==> config.mk <==
export PLATFORM = asap7
export DESIGN_NAME = vid_rgb2ycc422
export DESIGN_NICKNAME = d
export VERILOG_FILES = /design/src/rtl/vid_pkg.sv /design/src/rtl/vid_csc_dot3.sv /design/src/rtl/vid_rgb2ycc422.sv
export SDC_FILE = /design/constraint.sdc
export NUM_CORES = 1
export LEC_CHECK = 0
export BUFFER_PORTS_ARGS = -buffer_cell BUFx2_ASAP7_75t_R
export CAP_MARGIN = 20
export CELL_PAD_IN_SITES_DETAIL_PLACEMENT = 0
export CELL_PAD_IN_SITES_GLOBAL_PLACEMENT = 1
export CORE_AREA = 1 1 21.7 21.9
export CORNER = TC
export CTS_BUF_LIST = BUFx8_ASAP7_75t_R
export CTS_CLUSTER_SIZE = 16
export DETAILED_ROUTE_END_ITERATION = 6
export DIE_AREA = 0 0 22.7 22.9
export HOLD_SLACK_MARGIN = 2.0
export PLACE_DENSITY_LB_ADDON = 0.25
export SLEW_MARGIN = 25
export SYNTH_ARGS = -nofsm -noshare
export SYNTH_HDL_FRONTEND = slang
export SYNTH_SLANG_ARGS = --single-unit
==> constraint.sdc <==
# times in ps, capacitances in fF
create_clock -name clk -period 1700 [get_ports clk]
set_input_delay 340 -clock clk [delete_from_list [all_inputs] [get_ports clk]]
set_output_delay 340 -clock clk [all_outputs]
set_load 5 [all_outputs]
==> src/rtl/vid_pkg.sv <==
// Shared constants for the BT.601 RGB to YCbCr 4:2:2 converter: pixel width,
// intermediate sum width and per-channel coefficient/offset/clamp sets.
package vid_pkg;

    localparam int PIX_W = 8;
    localparam int SUM_W = 18;

    localparam logic [PIX_W-1:0] C_MID = 8'd128;

    typedef struct packed {
        int k_r;
        int k_g;
        int k_b;
        int offset;
        int lo;
        int hi;
    } chan_cfg_t;

    // Coefficients are x256 fixed point.
    localparam chan_cfg_t LIM_Y  = '{k_r:  66, k_g:  129, k_b:  25, offset:  16, lo: 16, hi: 235};
    localparam chan_cfg_t LIM_CB = '{k_r: -38, k_g:  -74, k_b: 112, offset: 128, lo: 16, hi: 240};
    localparam chan_cfg_t LIM_CR = '{k_r: 112, k_g:  -94, k_b: -18, offset: 128, lo: 16, hi: 240};

    localparam chan_cfg_t FULL_Y  = '{k_r:  77, k_g:  150, k_b:  29, offset:   0, lo: 0, hi: 255};
    localparam chan_cfg_t FULL_CB = '{k_r: -43, k_g:  -85, k_b: 128, offset: 128, lo: 0, hi: 255};
    localparam chan_cfg_t FULL_CR = '{k_r: 128, k_g: -107, k_b: -21, offset: 128, lo: 0, hi: 255};

    function automatic logic [PIX_W-1:0] black_level(input bit limited);
        return limited ? 8'd16 : 8'd0;
    endfunction

endpackage

==> src/rtl/vid_csc_dot3.sv <==
// One colour-space channel: three products (S1), 3-term sum (S2),
// round/offset/clamp (S3). Three register stages from r/g/b to result.
module vid_csc_dot3
    import vid_pkg::*;
#(
    parameter chan_cfg_t CFG = LIM_Y
) (
    input  logic             clk,
    input  logic [PIX_W-1:0] r,
    input  logic [PIX_W-1:0] g,
    input  logic [PIX_W-1:0] b,
    output logic [PIX_W-1:0] result
);

    localparam logic signed [SUM_W-1:0] K_R = SUM_W'(CFG.k_r);
    localparam logic signed [SUM_W-1:0] K_G = SUM_W'(CFG.k_g);
    localparam logic signed [SUM_W-1:0] K_B = SUM_W'(CFG.k_b);
    localparam logic signed [SUM_W-1:0] OFF = SUM_W'(CFG.offset);
    localparam logic signed [SUM_W-1:0] LO  = SUM_W'(CFG.lo);
    localparam logic signed [SUM_W-1:0] HI  = SUM_W'(CFG.hi);
    localparam logic signed [SUM_W-1:0] RND = 18'sd128;

    logic signed [SUM_W-1:0] r_s, g_s, b_s;
    logic signed [SUM_W-1:0] p_r, p_g, p_b;
    logic signed [SUM_W-1:0] sum_q;
    logic signed [SUM_W-1:0] rnd, ofs;
    logic        [PIX_W-1:0] clamped;

    assign r_s = {{(SUM_W-PIX_W){1'b0}}, r};
    assign g_s = {{(SUM_W-PIX_W){1'b0}}, g};
    assign b_s = {{(SUM_W-PIX_W){1'b0}}, b};

    // NOTE: datapath registers carry no reset; the de delay line in the top
    // marks which stages hold real pixels, so stale data is never observed.
    // NOTE: sequential state uses <= so every stage samples pre-edge values.
    always_ff @(posedge clk) begin
        p_r   <= r_s * K_R;
        p_g   <= g_s * K_G;
        p_b   <= b_s * K_B;
        sum_q <= p_r + p_g + p_b;
    end

    // NOTE: clamped gets its default first so no path leaves it unassigned.
    always_comb begin
        rnd     = (sum_q + RND) >>> 8;
        ofs     = rnd + OFF;
        clamped = ofs[PIX_W-1:0];
        if (ofs < LO) begin
            clamped = LO[PIX_W-1:0];
        end else if (ofs > HI) begin
            clamped = HI[PIX_W-1:0];
        end
    end

    always_ff @(posedge clk) begin
        result <= clamped;
    end

endmodule

==> src/rtl/vid_rgb2ycc422.sv <==
// BT.601 RGB to YCbCr 4:2:2 converter with matched timing delay line.
// Chroma is co-sited: Cb and Cr of each even pixel, odd-pixel chroma dropped.
module vid_rgb2ycc422
    import vid_pkg::*;
#(
    parameter  int RANGE_LIMITED = 1,
    localparam int LATENCY       = 4
) (
    input  logic             clk,
    input  logic             reset,
    input  logic             vid_hs,
    input  logic             vid_vs,
    input  logic             vid_de,
    input  logic [PIX_W-1:0] vid_r,
    input  logic [PIX_W-1:0] vid_g,
    input  logic [PIX_W-1:0] vid_b,
    output logic             out_hs,
    output logic             out_vs,
    output logic             out_de,
    output logic [PIX_W-1:0] out_y,
    output logic [PIX_W-1:0] out_c,
    output logic             out_c_is_cr
);

    localparam bit               LIM   = (RANGE_LIMITED != 0);
    localparam chan_cfg_t        CFG_Y  = LIM ? LIM_Y  : FULL_Y;
    localparam chan_cfg_t        CFG_CB = LIM ? LIM_CB : FULL_CB;
    localparam chan_cfg_t        CFG_CR = LIM ? LIM_CR : FULL_CR;
    localparam logic [PIX_W-1:0] BLACK = black_level(LIM);

    logic [PIX_W-1:0] y_s3, cb_s3, cr_s3;
    logic [PIX_W-1:0] cr_hold;
    logic [LATENCY-1:0] hs_d, vs_d, de_d;
    logic s3_de, s3_rise, phase, cur_phase;

    vid_csc_dot3 #(.CFG(CFG_Y)) u_y (
        .clk(clk), .r(vid_r), .g(vid_g), .b(vid_b), .result(y_s3)
    );

    vid_csc_dot3 #(.CFG(CFG_CB)) u_cb (
        .clk(clk), .r(vid_r), .g(vid_g), .b(vid_b), .result(cb_s3)
    );

    vid_csc_dot3 #(.CFG(CFG_CR)) u_cr (
        .clk(clk), .r(vid_r), .g(vid_g), .b(vid_b), .result(cr_s3)
    );

    always_ff @(posedge clk) begin
        if (reset) begin
            hs_d <= '1;
            vs_d <= '1;
            de_d <= '0;
        end else begin
            hs_d <= {hs_d[LATENCY-2:0], vid_hs};
            vs_d <= {vs_d[LATENCY-2:0], vid_vs};
            de_d <= {de_d[LATENCY-2:0], vid_de};
        end
    end

    assign out_hs = hs_d[LATENCY-1];
    assign out_vs = vs_d[LATENCY-1];
    assign out_de = de_d[LATENCY-1];

    // de_d[LATENCY-1] is the previous S3 de, so a line start is a 0->1 step.
    assign s3_de     = de_d[LATENCY-2];
    assign s3_rise   = s3_de & ~de_d[LATENCY-1];
    assign cur_phase = s3_rise ? 1'b0 : phase;

    always_ff @(posedge clk) begin
        if (reset) begin
            phase       <= 1'b0;
            out_y       <= BLACK;
            out_c       <= C_MID;
            out_c_is_cr <= 1'b0;
        end else if (s3_de) begin
            phase       <= ~cur_phase;
            out_y       <= y_s3;
            out_c       <= cur_phase ? cr_hold : cb_s3;
            out_c_is_cr <= cur_phase;
        end else begin
            phase       <= 1'b0;
            out_y       <= BLACK;
            out_c       <= C_MID;
            out_c_is_cr <= 1'b0;
        end
    end

    always_ff @(posedge clk) begin
        if (s3_de && !cur_phase) begin
            cr_hold <= cr_s3;
        end
    end

endmodule

### Word level (Yosys, flattened, before mapping)

Cells that the tools add are included.

* bits in registers: 265
* input port bits: 29
* logic and storage cells: 68
* memories: 0
* bits in latches: 0
* memory bits (read-only): 0
* RAM bits: 0

* divide/modulo/power cells: 0
* bitwise operators: 4
* add/sub/neg operators: 12
* reduce and logical (&&, ||, !) cells: 6
* shift operators: 0
* order comparisons: 6
* multipliers: 9
* mux-type cells: 5
* eq/ne operators: 0

Operators by type and width (number)
* adder 18 bit: 6
* adder 18 x 9 -> 18 bit, second input constant: 3
* greater-than comparator 18 x 9 -> 1 bit, second input constant: 3
* < comparator 18 x 6 -> 1 bit, second input constant: 3
* multiplier 9 x 7 -> 16 bit, second input constant: 2
* 2-to-1 mux 8 bit: 4
* adder 10 x 9 -> 11 bit, second input constant: 2
* multiplier 8 x 3 -> 11 bit, second input constant: 2
* multiplier 8 x 8 -> 16 bit, second input constant: 1
* multiplier 9 x 6 -> 15 bit, second input constant: 1
* multiplier 8 x 6 -> 14 bit, second input constant: 1
* multiplier 9 x 5 -> 14 bit, second input constant: 1
* multiplier 8 x 5 -> 13 bit, second input constant: 1
* adder 10 x 6 -> 11 bit, second input constant: 1
* OR reduction 2 bit: 4
* inverter 1 bit: 3
* AND 1 bit: 1
* logical AND 1 bit: 1
* logical NOT 1 bit: 1
* 2-to-1 mux 1 bit: 1

### Logic depth before layout (Yosys ltp)

Gate-level depths: netlist (run 1).

* word-level depth: 5
* gate-level depth with buffers: 16
* depth with buffers taken out: 15

### By module

Synthesis (run 1) repeated with hierarchy kept, for this count alone.

* cell total of the unflattened synthesis: 1586
* area total of the unflattened synthesis: 209.850 µm²

Modules (own cells, without submodules)
* vid_csc_dot3 at u_cb: instances 1, cells each 546, area each 71.005 µm², sequential area each 17.204 µm²
* vid_csc_dot3 at u_cr: instances 1, cells each 509, area each 66.252 µm², sequential area each 16.913 µm²
* vid_csc_dot3 at u_y: instances 1, cells each 394, area each 53.727 µm², sequential area each 17.788 µm²
* vid_rgb2ycc422: instances 1, cells each 137, area each 18.867 µm², sequential area each 11.081 µm²

### Least setup slack after synthesis (run 1)

No wires, ideal clock.

* kind: input to register
* from: input port vid_g[4]
* to: register u_cb.p_g[13]
* stages on the path: 14
* data arrival time: 915.9 ps
* setup slack: 766.1 ps
* data required time: 1682.0 ps
* cell sequence: BUFx2 BUFx2 BUFx2 XOR2x2 FAx1 FAx1 FAx1 AND2x2 OA221x2 AO221x1 NOR3x1 AO221x1 AO32x1 XNOR2x2

* word-level cells in the longest chain between the ends: 1

Ends and longest elaborated chain
* from (decl): line vid_rgb2ycc422.sv:15 `input logic [PIX_W-1:0] vid_g,`
* multiplier 9 x 7 -> 16 bit: line vid_csc_dot3.sv:38 `p_g <= g_s * K_G;`
* to (signal assigned): line vid_csc_dot3.sv:38
* to (decl): line vid_csc_dot3.sv:24 `logic signed [SUM_W-1:0] p_r, p_g, p_b;`

Every way passes these cells.
A chain may end at the register's enable or synchronous reset.

### Final worst setup path (run 1)

* from: input port vid_g[6]
* to: register u_cb.p_g[13]

Same word-level chain as after synthesis.

==> results.sh, run 1 <==
export IMPL_cts_sinks=202
export IMPL_synthTopCellsByArea="DFFHQNx1, XNOR2x2, FAx1, XOR2x2, INVx1"
export IMPL_cts_setup_buffers=0
export IMPL_grt_pass1_vias=10300
export IMPL_clk_transition_reported_paths_ps=15
export IMPL_fmax_mhz=1060
export IMPL_port_buffers=48
export IMPL_synth_most_common_cell="INVx1"
export IMPL_ys_types=42
export IMPL_max_slew_worst_pin_slew_ps=184
export IMPL_grt_pass1_wl_um=5150
export IMPL_h_tree_depth=1
export IMPL_area_growth_pct=5.31
export IMPL_maxSlewHeadroom_pct=42.4
export IMPL_setup_viol=0
export IMPL_clock_latency_ps=80
export IMPL_fin_crit_ps=944
export IMPL_die_w_um=22.7
export IMPL_gp_congestion=0.581
export IMPL_syn_area_per_cell_um2=0.134
export IMPL_synth_seq_cells=202
export IMPL_yosysTopAreaCellShare_pct=30.9
export IMPL_fin_skew_ps=4.97
export IMPL_die_h_um=22.9
export IMPL_detail_route_wl_per_cell_um=1.96
export IMPL_wl_um=3160
export IMPL_core_area_um2=429
export IMPL_hold_depth=1
export IMPL_synth_largest_area_cell="DFFHQNx1"
export IMPL_num_antenna_cells=0
export IMPL_drt_vias_per_instance=6.71
export IMPL_drive_gt1_share_pct=36.4
export IMPL_placed_area_um2=195
export IMPL_holdBufCountCts=0
export IMPL_worstSetupStartpointType="input pin"
export IMPL_cts_tree="built"
export IMPL_r2r_end="u_cr.sum_q[15]"
export IMPL_status="completed"
export IMPL_critPathArrivalTime_ps=1018
export IMPL_dp_cells=1569
export IMPL_fin_setup_tns_ps=0
export IMPL_cp_startpoint="vid_g[6]"
export IMPL_antenna_left=0
export IMPL_die_area_um2=520
export IMPL_track_usage_pct=7.54
export IMPL_hp_class="flip-flop to flip-flop"
export IMPL_start_util_pct=44.5
export IMPL_io_pins=49
export IMPL_powerDensity_mw_per_mm2=4320
export IMPL_irDropWorstVdd_mv=1.52
export IMPL_fin_crit_sh_pct=55.5
export IMPL_hp_start="vs_d[0]"
export IMPL_power_leakage_nw=148
export IMPL_drtIter0Drc=268
export IMPL_drt_pass1_iterations=4
export IMPL_r2r_start="u_cr.p_g[9]"
export IMPL_async_reset_ff_share_pct=0
export IMPL_synth_cells=1418
export IMPL_r2r_cells=9
export IMPL_rsz0062_at_grt="false"
export IMPL_r2r_slack_ps=1245
export IMPL_path_class="input pin to flip-flop"
export IMPL_ys_flop_type="DFFHQNx1"
export IMPL_cp_max_fo=17
export IMPL_cts_resized=0
export IMPL_final_area_um2=201
export IMPL_cp_end_kind="flip-flop"
export IMPL_hold_end="vs_d[1]"
export IMPL_hpwlAfterDp_um=2610
export IMPL_ys_seq_area_share_pct=30.9
export IMPL_cts_root_buf="BUFx8"
export IMPL_hold_viol=0
export IMPL_cts_made_buffers=25
export IMPL_grt_overflow=0
export IMPL_grt_start_max_net_pins=32
export IMPL_cap_violations=0
export IMPL_fin_nets=1571
export IMPL_rows=77
export IMPL_cts_buffer_depth=3
export IMPL_dr_total_vias=10800
export IMPL_yosys_warnings=1
export IMPL_slew_violations=0
export IMPL_syn_num_nets=1547
export IMPL_required_ps=1774
export IMPL_fin_cells=1614
export IMPL_drc=0
export IMPL_syn_area_um2=191
export IMPL_synth_commonest_cells="INVx1, DFFHQNx1, XNOR2x2, FAx1, XOR2x2"
==> where the power goes <==
group	internal (W)	leakage, nW	switching [W]
registers	0.000228	45.9	0.0000274
clock network	0.0000595	7.56	0.0000488
logic	0.000279	94.3	0.000224
total	0.000567	148	0.000300
==> layout make-up <==
class	count	area, µm²
tap	154	4.49
multi-input combinational	917	117
inverter	248	10.9
clock buffer	29	5.07
timing repair buffer	48	3.50
clock inverter	16	0.831
sequential	202	58.9
fill	2133	228
==> critical path, cell delays in order <==
cell	delay, ps
BUFx2	40
INVx1	70
FAx1	78
INVx1	23
FAx1	69
FAx1	153
MAJx2	55
OA221x2	33
AO221x1	41
NOR3x1	19
AO221x1	26
AO32x1	26
XNOR2x2	36
==> sequential cells by signal, summed over array words and instances, names as in the netlist, 11 cells and up <==
| signal | flops |
|---|---|
| u_y.p_r | 12 |
| u_cr.p_g | 13 |
| u_cr.p_b | 13 |
| u_cb.sum_q | 11 |
| u_y.p_g | 12 |
| u_y.p_b | 12 |
| u_cr.sum_q | 11 |
| u_cb.p_r | 14 |
| u_cb.p_g | 15 |
==> kinds of logic after synthesis <==
kind of cell / Yosys count / share of synthesized area (%)
and+or+nand+nor: 341 / 16.3
buffers and inverters: 299 / 7.69
AOI/OAI and AO/OA: 214 / 13.3
xor gates and xnor gates: 207 / 17.4
DFF: 202 / 30.9
adders and majority gates: 155 / 14.5
==> how the worst max path moves through the flow <==
stage                         endpoint  slack [ps]
after floorplan           u_cb.p_g[13]         766
after global placement    u_cb.p_g[13]         679
after detailed placement  u_cb.p_g[13]         674
after CTS                 u_cb.p_g[13]         758
after global routing      u_cb.p_g[13]         725
final                     u_cb.p_g[13]         756
==> through the flow <==
step,setup slack [ps],util [%],hold WS (ps),total power [W]
after floorplan,766,-,45.7,0.000724
after global placement,679,45.5,46.0,0.000763
after detailed placement,674,45.5,46.3,0.000766
after CTS,758,46.8,46.4,0.000872
after global routing,725,46.8,47.1,0.000901
final,756,46.8,46.1,0.000867
==> placed cells by master (no fill, tap or decap), types with 48 or more instances in the layout <==
cell	synthesis	layout
MAJx2	55	55
NAND2x1	69	69
BUFx2	47	48
AND2x2	60	60
AND3x1	56	56
XNOR2x2	135	135
INVx1	245	254
XOR2x2	72	72
DFFHQNx1	202	202
FAx1	100	100
AO21x1	53	53
==> layer usage <==
| metal | vias up | routed length (µm) | share of wire, % | GRT usage, % |
|---|---|---|---|---|
| M3 | 360 | 1680 | 53 | 16.3 |
| M5 | 0 | 73 | 2.3 | 1.44 |
| M7 | - | 0 | 0 | 0 |
| M2 | 6062 | 1250 | 39 | 17.4 |
| M1 | 4361 | - | - | - |
| M4 | 52 | 167 | 5.3 | 1.32 |
| M6 | 0 | 0 | 0 | 0 |
(Power assumes the default switching activity.)
==> run 2, diff against run 1 <==
- clock period: 1700 -> 880 ps (I/O delays scaled with it)
==> results.sh, run 2 (same netlist as run 1, synthesis figures left out) <==
export IMPL_cts_root_buf="BUFx8"
export IMPL_path_class="input pin to flip-flop"
export IMPL_grt_start_max_net_pins=24
export IMPL_maxSlewHeadroom_pct=41.0
export IMPL_powerDensity_mw_per_mm2=8350
export IMPL_status="completed"
export IMPL_cp_max_fo=17
export IMPL_cts_tree="built"
export IMPL_fin_cells=1623
export IMPL_drt_vias_per_instance=6.68
export IMPL_rsz0062_at_grt="false"
export IMPL_r2r_start="u_cr.p_g[9]"
export IMPL_rows=77
export IMPL_power_leakage_nw=149
export IMPL_grt_overflow=0
export IMPL_grt_pass1_vias=10500
export IMPL_drtIter0Drc=396
export IMPL_cp_startpoint="vid_g[6]"
export IMPL_clock_latency_ps=80
export IMPL_gp_congestion=0.567
export IMPL_n_fill_cell=2127
export IMPL_grt_pass1_wl_um=5220
export IMPL_cts_buffer_depth=3
export IMPL_drive_gt1_share_pct=36.9
export IMPL_cts_setup_buffers=0
export IMPL_cts_made_buffers=25
export IMPL_largest_reg_flops=15
export IMPL_num_antenna_cells=0
export IMPL_top_register="u_cb.p_g"
export IMPL_start_util_pct=44.5
export IMPL_fin_setup_tns_ps=0
export IMPL_detail_route_wl_per_cell_um=1.99
export IMPL_fin_crit_ps=727
export IMPL_hp_class="flip-flop to flip-flop"
export IMPL_area_growth_pct=5.84
export IMPL_mostFrequentLayoutCell="INVx1"
export IMPL_core_area_um2=429
export IMPL_slew_violations=0
export IMPL_die_h_um=22.9
export IMPL_wl_m3_um=1700
export IMPL_hpwlAfterDp_um=2650
export IMPL_die_area_um2=520
export IMPL_cts_sinks=202
export IMPL_critPathArrivalTime_ps=801
export IMPL_multi_input_area_um2=117
export IMPL_wl_m2_um=1310
export IMPL_holdBufCountCts=0
export IMPL_dp_cells=1578
export IMPL_most_common_layout_cells="INVx1, DFFHQNx1, XNOR2x2"
export IMPL_required_ps=954
export IMPL_drc=0
export IMPL_fin_crit_sh_pct=82.6
export IMPL_h_tree_depth=1
export IMPL_cap_violations=0
export IMPL_hold_viol=0
export IMPL_irDropWorstVdd_mv=2.78
export IMPL_io_pins=49
export IMPL_regArea_um2=58.9
export IMPL_die_w_um=22.7
export IMPL_worstSetupStartpointType="input pin"
export IMPL_port_buffers=48
export IMPL_track_usage_pct=7.62
export IMPL_placed_area_um2=196
export IMPL_hp_start="hs_d[1]"
export IMPL_fmax_mhz=1380
export IMPL_fin_nets=1580
export IMPL_final_area_um2=202
export IMPL_dr_total_vias=10800
export IMPL_top_regs="u_cb.p_g (15), u_cb.p_r (14)"
export IMPL_route_m4_wl_um=167
export IMPL_setup_viol=0
export IMPL_wl_um=3230
export IMPL_fin_skew_ps=4.64
export IMPL_utilization_pct=47.1
export IMPL_drt_pass1_iterations=4
export IMPL_cp_end_kind="flip-flop"
export IMPL_max_slew_worst_pin_slew_ps=189
export IMPL_clk_transition_reported_paths_ps=14
export IMPL_antenna_left=0
export IMPL_cts_resized=0
## run 2: layer usage
layer,vias to the layer above,part of all wire [%],GRT usage (%)
M1,4378,-,-
M2,6062,40,18.1
M3,346,53,16.4
M4,50,5.2,1.23
M5,0,1.6,1.09
M6,0,0,0
M7,-,0,0
## run 2: power breakdown
part	total [W]	switching [W]	internal, W	leakage [nW]
Sequential	0.000493	0.0000533	0.000440	45.9
Combinational	0.000975	0.000435	0.000541	95.3
Clock	0.000216	0.0000946	0.000122	7.94
## run 2: layout make-up
type / count / share of cell area, %
clock buffer: 31 / 2.69
clock inverter: 14 / 0.354
inverter: 248 / 5.40
multi-input combinational: 917 / 58.0
sequential: 202 / 29.2
tap: 154 / 2.22
timing repair buffer: 57 / 2.12
## run 2: worst paths after layout
path                    end  slack [ps]  cells after the start
min                 hs_d[2]          44                      1
min reg2reg         hs_d[2]          44                      1
max reg2reg  u_cr.sum_q[15]         429                      9
max            u_cb.p_g[13]         153                     13
## run 2: metrics by stage
stage,worst slack (ps),hold WS [ps],power (W)
3_3_place_gp,85.5,46.1,0.00148
2_1_floorplan,110,45.7,0.00140
3_5_place_dp,74.8,46.2,0.00148
4_1_cts,157,44.4,0.00169
5_1_grt,127,45.0,0.00175
6_report,153,43.6,0.00168
## run 2: worst max-delay path: stages
cell	delay (ps)
BUFx2	41
INVx1	33
FAx1	57
INVx1	20
FAx1	69
FAx1	156
MAJx2	56
OA221x2	33
AO221x1	41
NOR3x1	20
AO221x1	26
AO32x1	27
XNOR2x2	36
==> run 3, diff against run 2 <==
- ABC_AREA: not set -> 1
- CORE_AREA: 1 1 21.7 21.9 -> 1 1 22.1 22.3
- DIE_AREA: 0 0 22.7 22.9 -> 0 0 23.1 23.3
- clock period: 880 -> 660 ps (I/O delays scaled with it)
==> results.sh, run 3 <==
export IMPL_synth_cells=1561
export IMPL_async_reset_ff_share_pct=0
export IMPL_syn_area_per_cell_um2=0.126
export IMPL_die_w_um=23.1
export IMPL_port_buffers=48
export IMPL_powerDensity_mw_per_mm2=11500
export IMPL_drtIter0Drc=187
export IMPL_cts_buffer_depth=3
export IMPL_synth_seq_cells=202
export IMPL_irDropWorstVdd_mv=3.33
export IMPL_n_fill_cell=2324
export IMPL_mostFrequentLayoutCell="INVx1"
export IMPL_fin_setup_tns_ps=0
export IMPL_ys_flop_type="DFFHQNx1"
export IMPL_grt_overflow=0
export IMPL_h_tree_depth=1
export IMPL_cts_made_buffers=25
export IMPL_rsz0062_at_grt="false"
export IMPL_rows=78
export IMPL_cts_tree="built"
export IMPL_drive_gt1_share_pct=29.1
export IMPL_power_leakage_nw=154
export IMPL_yosys_warnings=1
export IMPL_fin_cells=1793
export IMPL_synth_largest_area_cell="DFFHQNx1"
export IMPL_cts_setup_buffers=0
export IMPL_drc=0
export IMPL_dp_cells=1754
export IMPL_die_h_um=23.3
export IMPL_dr_total_vias=11200
export IMPL_synthTopCellsByArea="DFFHQNx1, XOR2x2, FAx1, INVx1, NOR2x1"
export IMPL_hpwlAfterDp_um=2840
export IMPL_post_place_ws_ps=29.7
export IMPL_drt_pass1_iterations=3
export IMPL_detail_route_wl_per_cell_um=1.86
export IMPL_die_area_um2=538
export IMPL_cp_num_buf_inv=3
export IMPL_cpMostUsedCell="FAx1"
export IMPL_status="completed"
export IMPL_ys_seq_area_share_pct=29.9
export IMPL_path_cells="BUFx2 -> INVx1 -> FAx1 -> XNOR2x2 -> XNOR2x2 -> FAx1 -> FAx1 -> INVx1 -> OA21x2 -> AO221x1 -> AO221x1 -> OAI21x1 -> FAx1 -> XNOR2x2"
export IMPL_fin_crit_sh_pct=82.5
export IMPL_num_antenna_cells=0
export IMPL_slowest_delay_ps=83
export IMPL_utilization_pct=47.3
export IMPL_worstSetupStartpointType="input pin"
export IMPL_hp_class="flip-flop to flip-flop"
export IMPL_grt_start_max_net_pins=16
export IMPL_clock_latency_ps=83
export IMPL_maxSlewHeadroom_pct=51.4
export IMPL_fin_nets=1754
export IMPL_antenna_left=0
export IMPL_cp_top_family="adder cells"
export IMPL_fmax_mhz=1840
export IMPL_setup_viol=0
export IMPL_gp_congestion=0.566
export IMPL_cts_resized=0
export IMPL_drt_vias_per_instance=6.25
export IMPL_wl_um=3340
export IMPL_fin_skew_ps=6.27
export IMPL_most_common_layout_cells="INVx1, DFFHQNx1, XOR2x2"
export IMPL_clk_transition_reported_paths_ps=14
export IMPL_required_ps=735
export IMPL_critPathArrivalTime_ps=619
export IMPL_ys_types=40
export IMPL_cp_end_kind="flip-flop"
export IMPL_cp_max_fo=8
export IMPL_synth_most_common_cell="INVx1"
export IMPL_fin_crit_ps=544
export IMPL_track_usage_pct=7.74
export IMPL_max_slew_worst_pin_slew_ps=155
export IMPL_cts_root_buf="BUFx8"
export IMPL_top_regs="u_cb.p_g (15), u_cb.p_r (14)"
export IMPL_yosysTopAreaCellShare_pct=29.9
export IMPL_cp_slowest_cell="FAx1"
export IMPL_cts_sinks=202
export IMPL_grt_pass1_wl_um=5410
export IMPL_path_class="input pin to flip-flop"
export IMPL_hold_viol=0
export IMPL_synth_commonest_cells="INVx1, DFFHQNx1, XOR2x2, NOR2x1, NAND2x1"
export IMPL_area_growth_pct=6.49
export IMPL_grt_pass1_vias=10800
export IMPL_largest_reg_flops=15
export IMPL_cap_violations=0
export IMPL_slew_violations=0
export IMPL_postLayoutSetupSlackWorst_ps=116
export IMPL_start_util_pct=44.5
export IMPL_holdBufCountCts=0
export IMPL_syn_num_nets=1690
export IMPL_syn_area_um2=197
export IMPL_core_area_um2=444
export IMPL_io_pins=49
export IMPL_top_register="u_cb.p_g"
## run 3: area by class of cell
class | instances | area (µm²) | area share [%]
Clock buffer | 30 | 5.25 | 2.50
Clock inverter | 9 | 0.467 | 0.222
Inverter | 348 | 15.4 | 7.35
Multi-Input combinational cell | 982 | 120 | 57.3
Sequential cell | 202 | 58.9 | 28.0
Tap cell | 156 | 4.55 | 2.17
Timing Repair Buffer | 66 | 5.07 | 2.42
## run 3: kinds of logic after synthesis
group | count (synthesis) | share of synthesized area (%)
buffers and inverters | 377 | 9.12
XOR/XNOR | 205 | 16.7
adder cells (fa/ha/maj) | 106 | 10.8
AND/OR/NAND/NOR | 439 | 21.0
flip-flops | 202 | 29.9
AO/OA/AOI/OAI | 232 | 12.5
## run 3: final timing paths
check                              startpoint  slack, ps              to  depth (start not counted)
worst min-delay path            u_y.result[4]         46        out_y[4]                          1
worst max-delay path                 vid_b[3]        116    u_cr.p_b[12]                         14
worst min register to register  u_y.result[4]         46        out_y[4]                          1
worst max register to register   u_cr.p_b[10]        267  u_cr.sum_q[16]                         10
## run 3: where the power goes
group / leakage (nW) / internal [W] / switching (W)
registers: 45.9 / 0.000594 / 0.0000596
logic: 101 / 0.000727 / 0.000760
clock network: 7.52 / 0.000156 / 0.000124
## run 3: metrics by stage
| stage | area [µm²] | total power [W] | hold WS, ps |
|---|---|---|---|
| after CTS | 210 | 0.00244 | 46.4 |
| after global routing | 210 | 0.00253 | 47.0 |
| after global placement | 204 | 0.00216 | 46.1 |
| after detailed placement | 204 | 0.00216 | 46.2 |
| after floorplan | 197 | 0.00203 | 45.7 |
| final | 210 | 0.00242 | 46.3 |
## run 3: metal layers
layer / vias to the layer above / global-route usage, % / wire length (µm)
M1: 4588 / - / -
M2: 6207 / 19.4 / 1480
M3: 351 / 15.5 / 1600
M4: 62 / 1.15 / 178
M5: 0 / 1.53 / 73
M6: 0 / 0 / 0
M7: - / 0 / 0
